<file path="src/rtl/snake_engine_if.sv">
// Control, readout and status bundle between the snake engine and the
// direction decoder, random source and renderer.
interface snake_engine_if #(
    parameter int X_W     = 6,
    parameter int Y_W     = 6,
    parameter int LEN_W   = 8,
    parameter int SCORE_W = 8
);
    logic               start;
    logic               tick;
    logic [1:0]         dir;
    logic               dir_valid;
    logic [X_W-1:0]     rnd_x;
    logic [Y_W-1:0]     rnd_y;
    logic [LEN_W-1:0]   rd_idx;
    logic [X_W-1:0]     rd_x;
    logic [Y_W-1:0]     rd_y;
    logic               rd_valid;
    logic [X_W-1:0]     head_x;
    logic [Y_W-1:0]     head_y;
    logic [X_W-1:0]     apple_x;
    logic [Y_W-1:0]     apple_y;
    logic [LEN_W-1:0]   length;
    logic [SCORE_W-1:0] score;
    logic               busy;
    logic               eaten;
    logic               game_over;

    modport master (
        output start, tick, dir, dir_valid, rnd_x, rnd_y, rd_idx,
        input  rd_x, rd_y, rd_valid, head_x, head_y, apple_x, apple_y,
               length, score, busy, eaten, game_over
    );
    modport slave (
        input  start, tick, dir, dir_valid, rnd_x, rnd_y, rd_idx,
        output rd_x, rd_y, rd_valid, head_x, head_y, apple_x, apple_y,
               length, score, busy, eaten, game_over
    );
endinterface

</file>
<file path="src/rtl/snake_engine.sv">
// Grid snake core: circular body buffer, per-tick move with serial self-collision
// scan, growth, apple placement, score and a registered body readout port.
module snake_engine #(
    parameter int GRID_W   = 64,
    parameter int GRID_H   = 48,
    parameter int X_W      = 6,
    parameter int Y_W      = 6,
    parameter int MAX_LEN  = 128,
    parameter int LEN_W    = 8,
    parameter int INIT_LEN = 3,
    parameter int WRAP     = 0,
    parameter int APPLE0_X = 16,
    parameter int APPLE0_Y = 12,
    parameter int SCORE_W  = 8
) (
    input  logic          clk,
    input  logic          rst_game,
    snake_engine_if.slave bus
);
    localparam int PTR_W = $clog2(MAX_LEN);
    localparam logic [2:0] S_IDLE = 3'd0, S_INIT = 3'd1, S_RUN = 3'd2, S_CALC = 3'd3,
                           S_SCAN = 3'd4, S_COMMIT = 3'd5, S_OVER = 3'd6;
    localparam logic [X_W-1:0]   CX     = X_W'(GRID_W / 2);
    localparam logic [Y_W-1:0]   CY     = Y_W'(GRID_H / 2);
    localparam logic [X_W-1:0]   XMAX   = X_W'(GRID_W - 1);
    localparam logic [Y_W-1:0]   YMAX   = Y_W'(GRID_H - 1);
    localparam logic [X_W-1:0]   AX0    = X_W'(APPLE0_X);
    localparam logic [Y_W-1:0]   AY0    = Y_W'(APPLE0_Y);
    localparam logic [LEN_W-1:0] L_MAX  = LEN_W'(MAX_LEN);
    localparam logic [LEN_W-1:0] L_INIT = LEN_W'(INIT_LEN);

    logic [2:0]           r_state;
    logic [X_W+Y_W-1:0]   r_buf [MAX_LEN];
    logic [PTR_W-1:0]     r_head_ptr;
    logic [X_W-1:0]       r_head_x, r_apple_x, r_nh_x, r_rd_x;
    logic [Y_W-1:0]       r_head_y, r_apple_y, r_nh_y, r_rd_y;
    logic [LEN_W-1:0]     r_len, r_cnt, r_scan_n;
    logic [SCORE_W-1:0]   r_score;
    logic [1:0]           r_cur_dir, r_pend_dir;
    logic                 r_grow, r_hit, r_eaten, r_rd_valid;

    logic [X_W-1:0]       w_nh_x, w_apple_x;
    logic [Y_W-1:0]       w_nh_y, w_apple_y;
    logic                 w_oob, w_dir_ld, w_nh_apple;
    logic [1:0]           w_pend_nxt;
    logic [PTR_W-1:0]     w_ptr_dec, w_rd_ptr, w_scan_ptr;
    logic [X_W+Y_W-1:0]   w_rd_xy, w_scan_xy;

    assign w_dir_ld   = bus.dir_valid && (r_state != S_IDLE) && (r_state != S_INIT) &&
                        (bus.dir != (r_cur_dir ^ 2'b10));
    assign w_pend_nxt = w_dir_ld ? bus.dir : r_pend_dir;
    assign w_ptr_dec  = r_head_ptr - 1'b1;
    assign w_rd_ptr   = r_head_ptr + PTR_W'(bus.rd_idx);
    assign w_scan_ptr = r_head_ptr + PTR_W'(r_cnt);
    assign w_rd_xy    = r_buf[w_rd_ptr];
    assign w_scan_xy  = r_buf[w_scan_ptr];
    assign w_nh_apple = (w_nh_x == r_apple_x) && (w_nh_y == r_apple_y);

    // Random coordinates are folded back into the grid with one subtraction.
    assign w_apple_x = ({1'b0, bus.rnd_x} >= (X_W+1)'(GRID_W)) ? bus.rnd_x - X_W'(GRID_W) : bus.rnd_x;
    assign w_apple_y = ({1'b0, bus.rnd_y} >= (Y_W+1)'(GRID_H)) ? bus.rnd_y - Y_W'(GRID_H) : bus.rnd_y;

    // Next head; edge crossings either flag out-of-bounds or wrap around.
    always_comb begin
        w_nh_x = r_head_x;
        w_nh_y = r_head_y;
        w_oob  = 1'b0;
        case (r_cur_dir)
            2'b00: if (r_head_x == XMAX) begin w_oob = (WRAP == 0); w_nh_x = '0; end
                   else w_nh_x = r_head_x + 1'b1;
            2'b01: if (r_head_y == YMAX) begin w_oob = (WRAP == 0); w_nh_y = '0; end
                   else w_nh_y = r_head_y + 1'b1;
            2'b10: if (r_head_x == '0) begin w_oob = (WRAP == 0); w_nh_x = XMAX; end
                   else w_nh_x = r_head_x - 1'b1;
            default: if (r_head_y == '0) begin w_oob = (WRAP == 0); w_nh_y = YMAX; end
                   else w_nh_y = r_head_y - 1'b1;
        endcase
    end

    always_ff @(posedge clk) begin
        if (r_state == S_INIT)
            r_buf[PTR_W'(r_cnt)] <= {CX - X_W'(r_cnt), CY};
        else if (r_state == S_COMMIT)
            r_buf[w_ptr_dec] <= {r_nh_x, r_nh_y};
    end

    always_ff @(posedge clk or negedge rst_game) begin
        if (!rst_game) begin
            r_state    <= S_IDLE;
            r_head_ptr <= '0;
            r_head_x   <= CX;
            r_head_y   <= CY;
            r_apple_x  <= AX0;
            r_apple_y  <= AY0;
            r_nh_x     <= '0;
            r_nh_y     <= '0;
            r_len      <= '0;
            r_cnt      <= '0;
            r_scan_n   <= '0;
            r_score    <= '0;
            r_cur_dir  <= 2'b00;
            r_pend_dir <= 2'b00;
            r_grow     <= 1'b0;
            r_hit      <= 1'b0;
            r_eaten    <= 1'b0;
            r_rd_x     <= '0;
            r_rd_y     <= '0;
            r_rd_valid <= 1'b0;
        end else begin
            r_eaten    <= 1'b0;
            r_rd_x     <= w_rd_xy[X_W+Y_W-1:Y_W];
            r_rd_y     <= w_rd_xy[Y_W-1:0];
            r_rd_valid <= bus.rd_idx < r_len;
            if (w_dir_ld) r_pend_dir <= bus.dir;
            if (!bus.start) begin
                r_state   <= S_IDLE;
                r_len     <= '0;
                r_score   <= '0;
                r_apple_x <= AX0;
                r_apple_y <= AY0;
            end else begin
                case (r_state)
                    S_IDLE: begin
                        r_state    <= S_INIT;
                        r_cnt      <= '0;
                        r_head_ptr <= '0;
                        r_head_x   <= CX;
                        r_head_y   <= CY;
                    end
                    S_INIT: begin
                        if (r_cnt == L_INIT - 1'b1) begin
                            r_len      <= L_INIT;
                            r_cur_dir  <= 2'b00;
                            r_pend_dir <= 2'b00;
                            r_state    <= S_RUN;
                        end else begin
                            r_cnt <= r_cnt + 1'b1;
                        end
                    end
                    S_RUN: if (bus.tick) begin
                        r_cur_dir <= w_pend_nxt;
                        r_state   <= S_CALC;
                    end
                    S_CALC: begin
                        r_nh_x   <= w_nh_x;
                        r_nh_y   <= w_nh_y;
                        r_hit    <= w_nh_apple;
                        r_grow   <= w_nh_apple && (r_len < L_MAX);
                        // The tail slot is vacated this move unless the snake grows.
                        r_scan_n <= (w_nh_apple && (r_len < L_MAX)) ? r_len : r_len - 1'b1;
                        r_cnt    <= '0;
                        r_state  <= w_oob ? S_OVER : S_SCAN;
                    end
                    S_SCAN: begin
                        if (w_scan_xy == {r_nh_x, r_nh_y})   r_state <= S_OVER;
                        else if (r_cnt == r_scan_n - 1'b1)   r_state <= S_COMMIT;
                        else                                 r_cnt   <= r_cnt + 1'b1;
                    end
                    S_COMMIT: begin
                        r_head_ptr <= w_ptr_dec;
                        r_head_x   <= r_nh_x;
                        r_head_y   <= r_nh_y;
                        if (r_grow) r_len <= r_len + 1'b1;
                        if (r_hit) begin
                            if (r_score != '1) r_score <= r_score + 1'b1;
                            r_eaten   <= 1'b1;
                            r_apple_x <= w_apple_x;
                            r_apple_y <= w_apple_y;
                        end
                        r_state <= S_RUN;
                    end
                    S_OVER: ;
                    default: r_state <= S_IDLE;
                endcase
            end
        end
    end

    assign bus.rd_x      = r_rd_x;
    assign bus.rd_y      = r_rd_y;
    assign bus.rd_valid  = r_rd_valid;
    assign bus.head_x    = r_head_x;
    assign bus.head_y    = r_head_y;
    assign bus.apple_x   = r_apple_x;
    assign bus.apple_y   = r_apple_y;
    assign bus.length    = r_len;
    assign bus.score     = r_score;
    assign bus.busy      = (r_state == S_INIT) || (r_state == S_CALC) ||
                           (r_state == S_SCAN) || (r_state == S_COMMIT);
    assign bus.eaten     = r_eaten;
    assign bus.game_over = (r_state == S_OVER);
endmodule

</file>
<file path="src/flat_wrapper.sv">
// flat-port wrapper written by rule: the top's interface ports become plain ports
module snake_engine_flat 
#(
    parameter int GRID_W   = 64,
    parameter int GRID_H   = 48,
    parameter int X_W      = 6,
    parameter int Y_W      = 6,
    parameter int MAX_LEN  = 128,
    parameter int LEN_W    = 8,
    parameter int INIT_LEN = 3,
    parameter int WRAP     = 0,
    parameter int APPLE0_X = 16,
    parameter int APPLE0_Y = 12,
    parameter int SCORE_W  = 8
)
  (clk, rst_game, bus_start, bus_tick, bus_dir, bus_dir_valid, bus_rnd_x, bus_rnd_y, bus_rd_idx, bus_rd_x, bus_rd_y, bus_rd_valid, bus_head_x, bus_head_y, bus_apple_x, bus_apple_y, bus_length, bus_score, bus_busy, bus_eaten, bus_game_over);
  snake_engine_if #(.X_W(X_W), .Y_W(Y_W), .LEN_W(LEN_W), .SCORE_W(SCORE_W)) bus_i ();
  input  logic clk;
  input  logic rst_game;
  input wire logic [$bits(bus_i.start)-1:0] bus_start;
  input wire logic [$bits(bus_i.tick)-1:0] bus_tick;
  input wire logic [$bits(bus_i.dir)-1:0] bus_dir;
  input wire logic [$bits(bus_i.dir_valid)-1:0] bus_dir_valid;
  input wire logic [$bits(bus_i.rnd_x)-1:0] bus_rnd_x;
  input wire logic [$bits(bus_i.rnd_y)-1:0] bus_rnd_y;
  input wire logic [$bits(bus_i.rd_idx)-1:0] bus_rd_idx;
  output wire logic [$bits(bus_i.rd_x)-1:0] bus_rd_x;
  output wire logic [$bits(bus_i.rd_y)-1:0] bus_rd_y;
  output wire logic [$bits(bus_i.rd_valid)-1:0] bus_rd_valid;
  output wire logic [$bits(bus_i.head_x)-1:0] bus_head_x;
  output wire logic [$bits(bus_i.head_y)-1:0] bus_head_y;
  output wire logic [$bits(bus_i.apple_x)-1:0] bus_apple_x;
  output wire logic [$bits(bus_i.apple_y)-1:0] bus_apple_y;
  output wire logic [$bits(bus_i.length)-1:0] bus_length;
  output wire logic [$bits(bus_i.score)-1:0] bus_score;
  output wire logic [$bits(bus_i.busy)-1:0] bus_busy;
  output wire logic [$bits(bus_i.eaten)-1:0] bus_eaten;
  output wire logic [$bits(bus_i.game_over)-1:0] bus_game_over;
  assign bus_i.start = bus_start;
  assign bus_i.tick = bus_tick;
  assign bus_i.dir = bus_dir;
  assign bus_i.dir_valid = bus_dir_valid;
  assign bus_i.rnd_x = bus_rnd_x;
  assign bus_i.rnd_y = bus_rnd_y;
  assign bus_i.rd_idx = bus_rd_idx;
  assign bus_rd_x = bus_i.rd_x;
  assign bus_rd_y = bus_i.rd_y;
  assign bus_rd_valid = bus_i.rd_valid;
  assign bus_head_x = bus_i.head_x;
  assign bus_head_y = bus_i.head_y;
  assign bus_apple_x = bus_i.apple_x;
  assign bus_apple_y = bus_i.apple_y;
  assign bus_length = bus_i.length;
  assign bus_score = bus_i.score;
  assign bus_busy = bus_i.busy;
  assign bus_eaten = bus_i.eaten;
  assign bus_game_over = bus_i.game_over;
  snake_engine #(.GRID_W(GRID_W), .GRID_H(GRID_H), .X_W(X_W), .Y_W(Y_W), .MAX_LEN(MAX_LEN), .LEN_W(LEN_W), .INIT_LEN(INIT_LEN), .WRAP(WRAP), .APPLE0_X(APPLE0_X), .APPLE0_Y(APPLE0_Y), .SCORE_W(SCORE_W)) u_core (.clk(clk), .rst_game(rst_game), .bus(bus_i));
endmodule
</file>
<file path="config.mk">
export PLATFORM = ihp-sg13g2
export DESIGN_NAME = snake_engine_flat
export DESIGN_NICKNAME = d
export VERILOG_FILES = /design/src/rtl/snake_engine_if.sv /design/src/rtl/snake_engine.sv /design/src/flat_wrapper.sv
export SDC_FILE = /design/constraint.sdc
export NUM_CORES = 2
export LEC_CHECK = 0
export ABC_AREA = 1
export CAP_MARGIN = 20
export CELL_PAD_IN_SITES_DETAIL_PLACEMENT = 0
export CELL_PAD_IN_SITES_GLOBAL_PLACEMENT = 1
export CORE_MARGIN = 30
export CORE_UTILIZATION = 35
export DETAILED_ROUTE_END_ITERATION = 10
export DONT_BUFFER_PORTS = 1
export PLACE_DENSITY = 0.71
export SLEW_MARGIN = 0
export SYNTH_ARGS = -nofsm -noshare
export SYNTH_HDL_FRONTEND = slang
export SYNTH_SLANG_ARGS = --single-unit
</file>
<file path="constraint.sdc">
create_clock -name clk -period 6.3 [get_ports clk]
set_clock_uncertainty 0.05 [all_clocks]
set_input_delay 1.26 -clock clk [delete_from_list [all_inputs] [get_ports clk]]
set_output_delay 1.26 -clock clk [all_outputs]
set_load 0.02 [all_outputs]
</file>
# Word level (Yosys, flattened, before mapping)
# Memories as Yosys holds them, arrays and structs flattened. A register that Yosys moved wholly into a read port is not among the register bits.
# Index checks and enable logic that the tools add are counted.
totals:
  mem_count: 1
  ram_bits: 1536
  register_bits: 86
  word_cells: 156
  inputBits: 27
memory_table:
  columns: ["name", "words", "word_bits", "read_ports", "rd_ports_with_merged_regs", "wr", "line", "source"]
  rows:
  - ["u_core.r_buf", 128, 12, 2, 1, 1, "snake_engine.sv:33", "logic [X_W+Y_W-1:0] r_buf [MAX_LEN];"]
op_classes:
  n_bitwise: 1
  n_mux: 59
  n_addsub: 14
  n_lt_le_gt_ge: 3
  reduce_logical: 28
  eq_ne: 32
ops:
  columns: ["cell", "count"]
  rows:
  - ["8-bit 2-to-1 mux", 11]
  - ["6-bit 2-to-1 mux", 11]
  - ["6-bit case mux with 2 select lines", 4]
  - ["8-bit by 1-bit adder with 8-bit output (second input constant)", 3]
  - ["8-bit case mux with 3 select lines", 1]
  - ["3-bit case mux with 7 select lines", 1]
  - ["8-bit case mux with 2 select lines", 1]
  - ["8-bit by 1-bit subtractor with 8-bit output (second input constant)", 2]
  - ["3-bit 2-to-1 mux", 5]
  - ["7-bit adder", 2]
  - ["2-bit 2-to-1 mux", 7]
  - ["7-bit case mux with 2 select lines", 1]
  - ["1-bit 2-to-1 mux", 13]
  - ["6-bit by 1-bit adder with 6-bit output (second input constant)", 2]
  - ["12-bit == test", 1]
  - ["6-bit == test", 2]
  - ["6-bit == test (second input constant)", 2]
  - ["6-bit zero test", 2]
  - ["12-bit 2-to-1 mux", 1]
  - ["12-bit OR reduction", 1]
  - ["6-bit by 1-bit subtractor with 6-bit output (second input constant)", 2]
  - ["2-bit != test (second input constant)", 5]
  - ["3-bit == test (second input constant)", 3]
  - ["8-bit by 2-bit == test with 1-bit output (second input constant)", 1]
  - ["34 further kinds", 53]

# Logic depth before layout (Yosys ltp)
logic_depth:
  word_depth: 8
  ltp_mapped: 31

# Worst setup path before layout
# Ideal clock, no wire load.
synth_path:
  path_kind: "input -> register"
  start: "input bus_rd_idx[1]"
  end: "register u_core.r_rd_x[2] (netlist: u_core.bus.rd_x[2]) (read register of u_core.r_buf)"
  setup_slack_ps: 3515
  arrival_ps: 2616
  stages: 13
  required_ps: 6131
  cell_sequence: "xor2_1 -> xnor2_1 -> buf_1 -> buf_1 -> buf_1 -> buf_1 -> o21ai_1 -> o21ai_1 -> nor2b_1 -> nor3_1 -> o21ai_1 -> a21oi_1 -> a21o_1"
synth_via:
  elab_chain_cells: 1
synth_lines:
  columns: ["element", "line", "source"]
  rows:
  - ["start, declared", "flat_wrapper.sv:26", "input wire logic [$bits(bus_i.rd_idx)-1:0] bus_rd_idx;"]
  - ["7-bit adder", "snake_engine.sv:53", "assign w_rd_ptr = r_head_ptr + PTR_W'(bus.rd_idx);"]
  - ["end, declared", "snake_engine.sv:35", "logic [X_W-1:0] r_head_x, r_apple_x, r_nh_x, r_rd_x;"]
# No other way between the ends.
# A chain may end at the register's enable or synchronous reset.

# Final worst setup path
layout_path:
  start: "register u_core.r_cnt[0]"
  end: "register u_core.r_cnt[3]"
layout_via:
  elab_chain_cells: 5
  word_cells_on_any_way: 14
  cone_classes: "add/sub (2); eq/ne (6); mux (4); reduce/logical (1); memory (1)"
layout_lines:
  columns: ["element", "line", "source"]
  rows:
  - ["start, declared", "snake_engine.sv:37", "logic [LEN_W-1:0] r_len, r_cnt, r_scan_n;"]
  - ["start signal, assigned", "snake_engine.sv:137", "r_cnt <= r_cnt + 1'b1;"]
  - ["start signal, assigned", "snake_engine.sv:157", "else r_cnt <= r_cnt + 1'b1;"]
  - ["7-bit adder", "snake_engine.sv:54", "assign w_scan_ptr = r_head_ptr + PTR_W'(r_cnt);"]
  - ["memory read 128 x 12 bit", null, null]
  - ["12-bit == test", "snake_engine.sv:155", "if (w_scan_xy == {r_nh_x, r_nh_y}) r_state <= S_OVER;"]
  - ["2-bit != test (no line)", null, null]
  - ["5-bit AND reduction (no line)", null, null]
# Parallel ways exist; a longest one is shown, timed or not. The select of a mux whose other input is x is not followed.

==> report_table.html <==
<table>
<tr><th>Metric</th><th>Value</th></tr>
<tr><th colspan="2">Run</th></tr>
<tr><td>Number of violations of the max-capacitance limit</td><td>0</td></tr>
<tr><th colspan="2">Setup path</th></tr>
<tr><td>Required time of the worst setup path</td><td>6.57 ns</td></tr>
<tr><td>Crit Path Max Fanout</td><td>8</td></tr>
<tr><td>CP Class</td><td>reg -&gt; reg</td></tr>
<tr><td>Element type at the critical path end</td><td>register</td></tr>
<tr><td>Critical path arrival</td><td>5.13 ns</td></tr>
<tr><td>CP Launch Type</td><td>register</td></tr>
<tr><th colspan="2">Synth</th></tr>
<tr><td>Count of synthesis-stage warnings from yosys</td><td>1</td></tr>
<tr><td>Share of Yosys cell area claimed by the top area cell type</td><td>0.436</td></tr>
<tr><td>Number of flip-flops and latches in the synthesized netlist</td><td>1634</td></tr>
<tr><td>Syn Area/Cell</td><td>13.2 sq um</td></tr>
<tr><td>Sequential share of the synthesized area</td><td>0.436</td></tr>
<tr><td>Summed instance area of the synthesized netlist</td><td>184000 sq um</td></tr>
<tr><td>Leading cell types by total area after synthesis</td><td>dfrbpq_1, nand2_1, o21ai_1</td></tr>
<tr><td>Count of unique library cells instantiated by Yosys</td><td>35</td></tr>
<tr><td>Leading register cell type out of synthesis</td><td>dfrbpq_1</td></tr>
<tr><td>Post-Synthesis Cells</td><td>13900</td></tr>
<tr><td>Cell accounting for the most synthesized area</td><td>dfrbpq_1</td></tr>
<tr><th colspan="2">STA</th></tr>
<tr><td>Fin Setup TNS</td><td>0 ns</td></tr>
<tr><td>Slew at the pin closest to its max-slew limit</td><td>1.25 ns</td></tr>
<tr><td>Max-fanout violation count</td><td>0</td></tr>
<tr><td>Endpoints failing hold</td><td>0</td></tr>
<tr><td>Setup-failing EPs final</td><td>0</td></tr>
<tr><td>Unrepaired setup endpoints after global routing</td><td>false</td></tr>
<tr><td>Least setup slack across all paths after layout</td><td>1.45 ns</td></tr>
<tr><td>Shortest period the worst path allows</td><td>4.85 ns</td></tr>
<tr><td>Highest Clock Rate</td><td>206 MHz</td></tr>
<tr><td>Max Transition Viols Final</td><td>0</td></tr>
<tr><td>Worst rel slew slack</td><td>0.502</td></tr>
<tr><td>Share of the clock period used by the worst path after layout</td><td>0.770</td></tr>
<tr><th colspan="2">Clock network</th></tr>
<tr><td>Number of buffers added to fix hold violations after cts</td><td>0</td></tr>
<tr><td>Clock Sinks</td><td>1634</td></tr>
<tr><td>Post-CTS setup-driven buffer insertion count</td><td>0</td></tr>
<tr><td># H-tree levels</td><td>5</td></tr>
<tr><td>Number of buffers on the longest clock path</td><td>4</td></tr>
<tr><td>Total CTS buffers</td><td>246</td></tr>
<tr><td>CTS clock-pin slew for the worst setup and hold paths</td><td>0.03 ns</td></tr>
<tr><td>Count of instances resized after the clock tree is built</td><td>0</td></tr>
<tr><td>Later-pin clock latency in the skew report</td><td>0.44 ns</td></tr>
<tr><td>Clk Tree Root Cell</td><td>buf_16</td></tr>
<tr><td>Clock tree from TritonCTS</td><td>built</td></tr>
<tr><th colspan="2">Routing</th></tr>
<tr><td>Detail-routed via count per cell</td><td>6.05</td></tr>
<tr><td>Number of design-rule violations left by the first detailed-router iteration</td><td>6219</td></tr>
<tr><td>Routed wl Metal3</td><td>233 mm</td></tr>
<tr><td>Wire per inst</td><td>31.6 um</td></tr>
<tr><td>DR DRC count</td><td>0</td></tr>
<tr><td>Post-Route WL</td><td>506 mm</td></tr>
<tr><td>Metal4 Wirelength</td><td>27.6 mm</td></tr>
<tr><td>Metal2 wire length</td><td>244 mm</td></tr>
<tr><td>Count of nets left with antenna violations after detail routing</td><td>0</td></tr>
<tr><td>Number of iterations in the first detailed-routing pass</td><td>6</td></tr>
<tr><td>Via count</td><td>97000</td></tr>
<tr><th colspan="2">Pwr</th></tr>
<tr><td>Cell leakage power</td><td>20600 nW</td></tr>
<tr><td>Total Power Consumption</td><td>35.6 mW</td></tr>
<tr><td>IR drop worst, VDD</td><td>13.9 mV</td></tr>
<tr><td>Power Density</td><td>174 nW/um^2</td></tr>
<tr><th colspan="2">Placement</th></tr>
<tr><td>Hpwl dp</td><td>403 mm</td></tr>
<tr><td>Post-Place Worst Slack</td><td>1.25 ns</td></tr>
<tr><td>Final RePlAce weighted congestion</td><td>0.503</td></tr>
<tr><td>Total of buffers placed on input and output ports</td><td>0</td></tr>
<tr><th colspan="2">Floorplanning</th></tr>
<tr><td>DIE WIDTH</td><td>784 um</td></tr>
<tr><td>Die outline area</td><td>615000 sq um</td></tr>
<tr><td>Placement Rows</td><td>191</td></tr>
<tr><td>Area of the placeable core</td><td>523000 sq um</td></tr>
<tr><td>Num ports</td><td>83</td></tr>
<tr><td>Chip Height</td><td>784 um</td></tr>
<tr><td>Tap cell count</td><td>0</td></tr>
<tr><td>Effective utilization at floorplan</td><td>0.352</td></tr>
<tr><th colspan="2">Global routing</th></tr>
<tr><td>Vias in the first global route</td><td>93900</td></tr>
<tr><td>Pin count of the biggest net entering global routing</td><td>99</td></tr>
<tr><td>Number of antenna violations at the first check in global routing</td><td>6</td></tr>
<tr><td>Total GRT Usage</td><td>0.103</td></tr>
<tr><td>Overall overflow remaining after global route</td><td>0</td></tr>
<tr><td>Wire length of the first global-routing pass</td><td>726 mm</td></tr>
<tr><th colspan="2">Finish</th></tr>
<tr><td>Layout cell share with drive strength beyond 1</td><td>0.0251</td></tr>
<tr><td>Antenna diode instance count</td><td>0</td></tr>
<tr><td>Leading cell types in the layout, fill and taps excluded</td><td>nand2_1, o21ai_1, buf_1</td></tr>
<tr><td>Area added between synthesis and finish</td><td>11.4%</td></tr>
<tr><td>Count of nets after finishing</td><td>16000</td></tr>
<tr><td>Most frequent standard cell in the layout excluding fill and tap cells</td><td>nand2_1</td></tr>
<tr><td>Number of fill cells in the layout</td><td>33900</td></tr>
<tr><th colspan="2">Run status</th></tr>
<tr><td>Result of the run</td><td>finished, final reports clean</td></tr>
<tr><th colspan="2">Min path</th></tr>
<tr><td>Worst min-delay path category</td><td>reg -&gt; reg</td></tr>
</table>
-- cell type report --
type / instances / area, sq um / share of cell area
Multi-Input combinational cell: 10200 / 84800 / 0.414
Sequential cell: 1634 / 80000 / 0.391
Timing Repair Buffer: 1748 / 12900 / 0.0632
Clock buffer: 266 / 12100 / 0.0590
Tie cell: 1536 / 11100 / 0.0545
Inverter: 655 / 3620 / 0.0177
-- metal layers --
layer	share of wire	up-vias	GRT usage
Metal3	0.46	2767	0.173
Metal5	0.0034	-	0.000844
Metal4	0.055	77	0.00508
Metal1	-	49100	-
Metal2	0.48	45000	0.237
-- power breakdown --
group / switching [mW] / internal [mW]
registers: 0.346 / 14.7
logic: 8.19 / 2.79
clock network: 3.39 / 6.14
-- worst paths after layout --
check / startpoint / endpoint / cells past startpoint / slack (ns)
max in group asynchronous: rst_game / u_core.bus.rd_x[5] / 0 / 5.21
worst max register to register: u_core.r_cnt[0] / u_core.r_cnt[3] / 25 / 1.45
worst max-delay path: u_core.r_cnt[0] / u_core.r_cnt[3] / 25 / 1.45
worst min-delay path: u_core.r_buf[73][3] / u_core.r_buf[73][3] / 2 / 0.23
min in group asynchronous: rst_game / u_core.bus.apple_y[4] / 0 / 0.88
worst min register to register: u_core.r_buf[73][3] / u_core.r_buf[73][3] / 2 / 0.23
-- critical path: stages (launching register included) --
cell and delay (ns):
dfrbpq_1 0.30, nand2_2 0.18, o21ai_1 0.25, xnor2_1 0.92
buf_8 0.28, buf_2 0.25, buf_1 0.31, buf_1 0.21
nand3_1 0.11, nand3_1 0.06, nand3_1 0.18, nand3_1 0.14
nand2_1 0.23, nand2_2 0.11, nand3_1 0.10, nand2_2 0.06
nand2_2 0.05, nor2_2 0.07, nand2_2 0.06, nor2_2 0.14
nand2_2 0.09, nand2_2 0.05, buf_1 0.27, inv_16 0.06
o21ai_1 0.05, nor2b_2 0.12
-- logic make-up after synthesis --
group,share of synthesized area
AND/OR/NAND/NOR,0.283
AO/OA/AOI/OAI,0.173
buffers and inverters,0.103
flip-flops,0.436
XOR/XNOR,0.00458
multiplexers,0.0000988
other,0.0000395
-- state kept, by name (all words and copies together) (netlist names), 7 cells and up --
register           count
u_core.r_buf        1536
u_core.bus.length      8
u_core.bus.score       8
u_core.r_cnt           8
u_core.r_scan_n        8
u_core.r_head_ptr      7
-- through the flow --
step / instance area, sq um / utilization / std cells / hold WS, ns
5_1_grt: 205000 / 0.391 / 16000 / 0.244
2_1_floorplan: 195000 / - / 15400 / 0.216
3_5_place_dp: 193000 / 0.368 / 15800 / 0.230
3_3_place_gp: 193000 / 0.368 / 15800 / 0.226
6_report: 205000 / 0.391 / 16000 / 0.233
4_1_cts: 205000 / 0.391 / 16000 / 0.238
-- synth_stat cells, types with 2 or more instances --
library cell	n
inv_2	2
buf_2	280
xnor2_1	40
and2_1	286
nor3_1	52
nor2b_2	2
nand2b_2	2
buf_16	7
nor4_1	2
nor2_2	5
a21o_1	15
buf_1	592
nor2_1	284
nand3b_1	3
dfrbpq_1	1634
nand4_1	8
nand3_1	1199
nor2b_1	328
nand2b_1	130
inv_1	650
o21ai_1	3104
xor2_1	18
buf_8	55
nand2_1	4277
nand2_2	52
buf_4	470
a22oi_1	13
a21oi_1	371
Power figures use the tool's default switching activity.
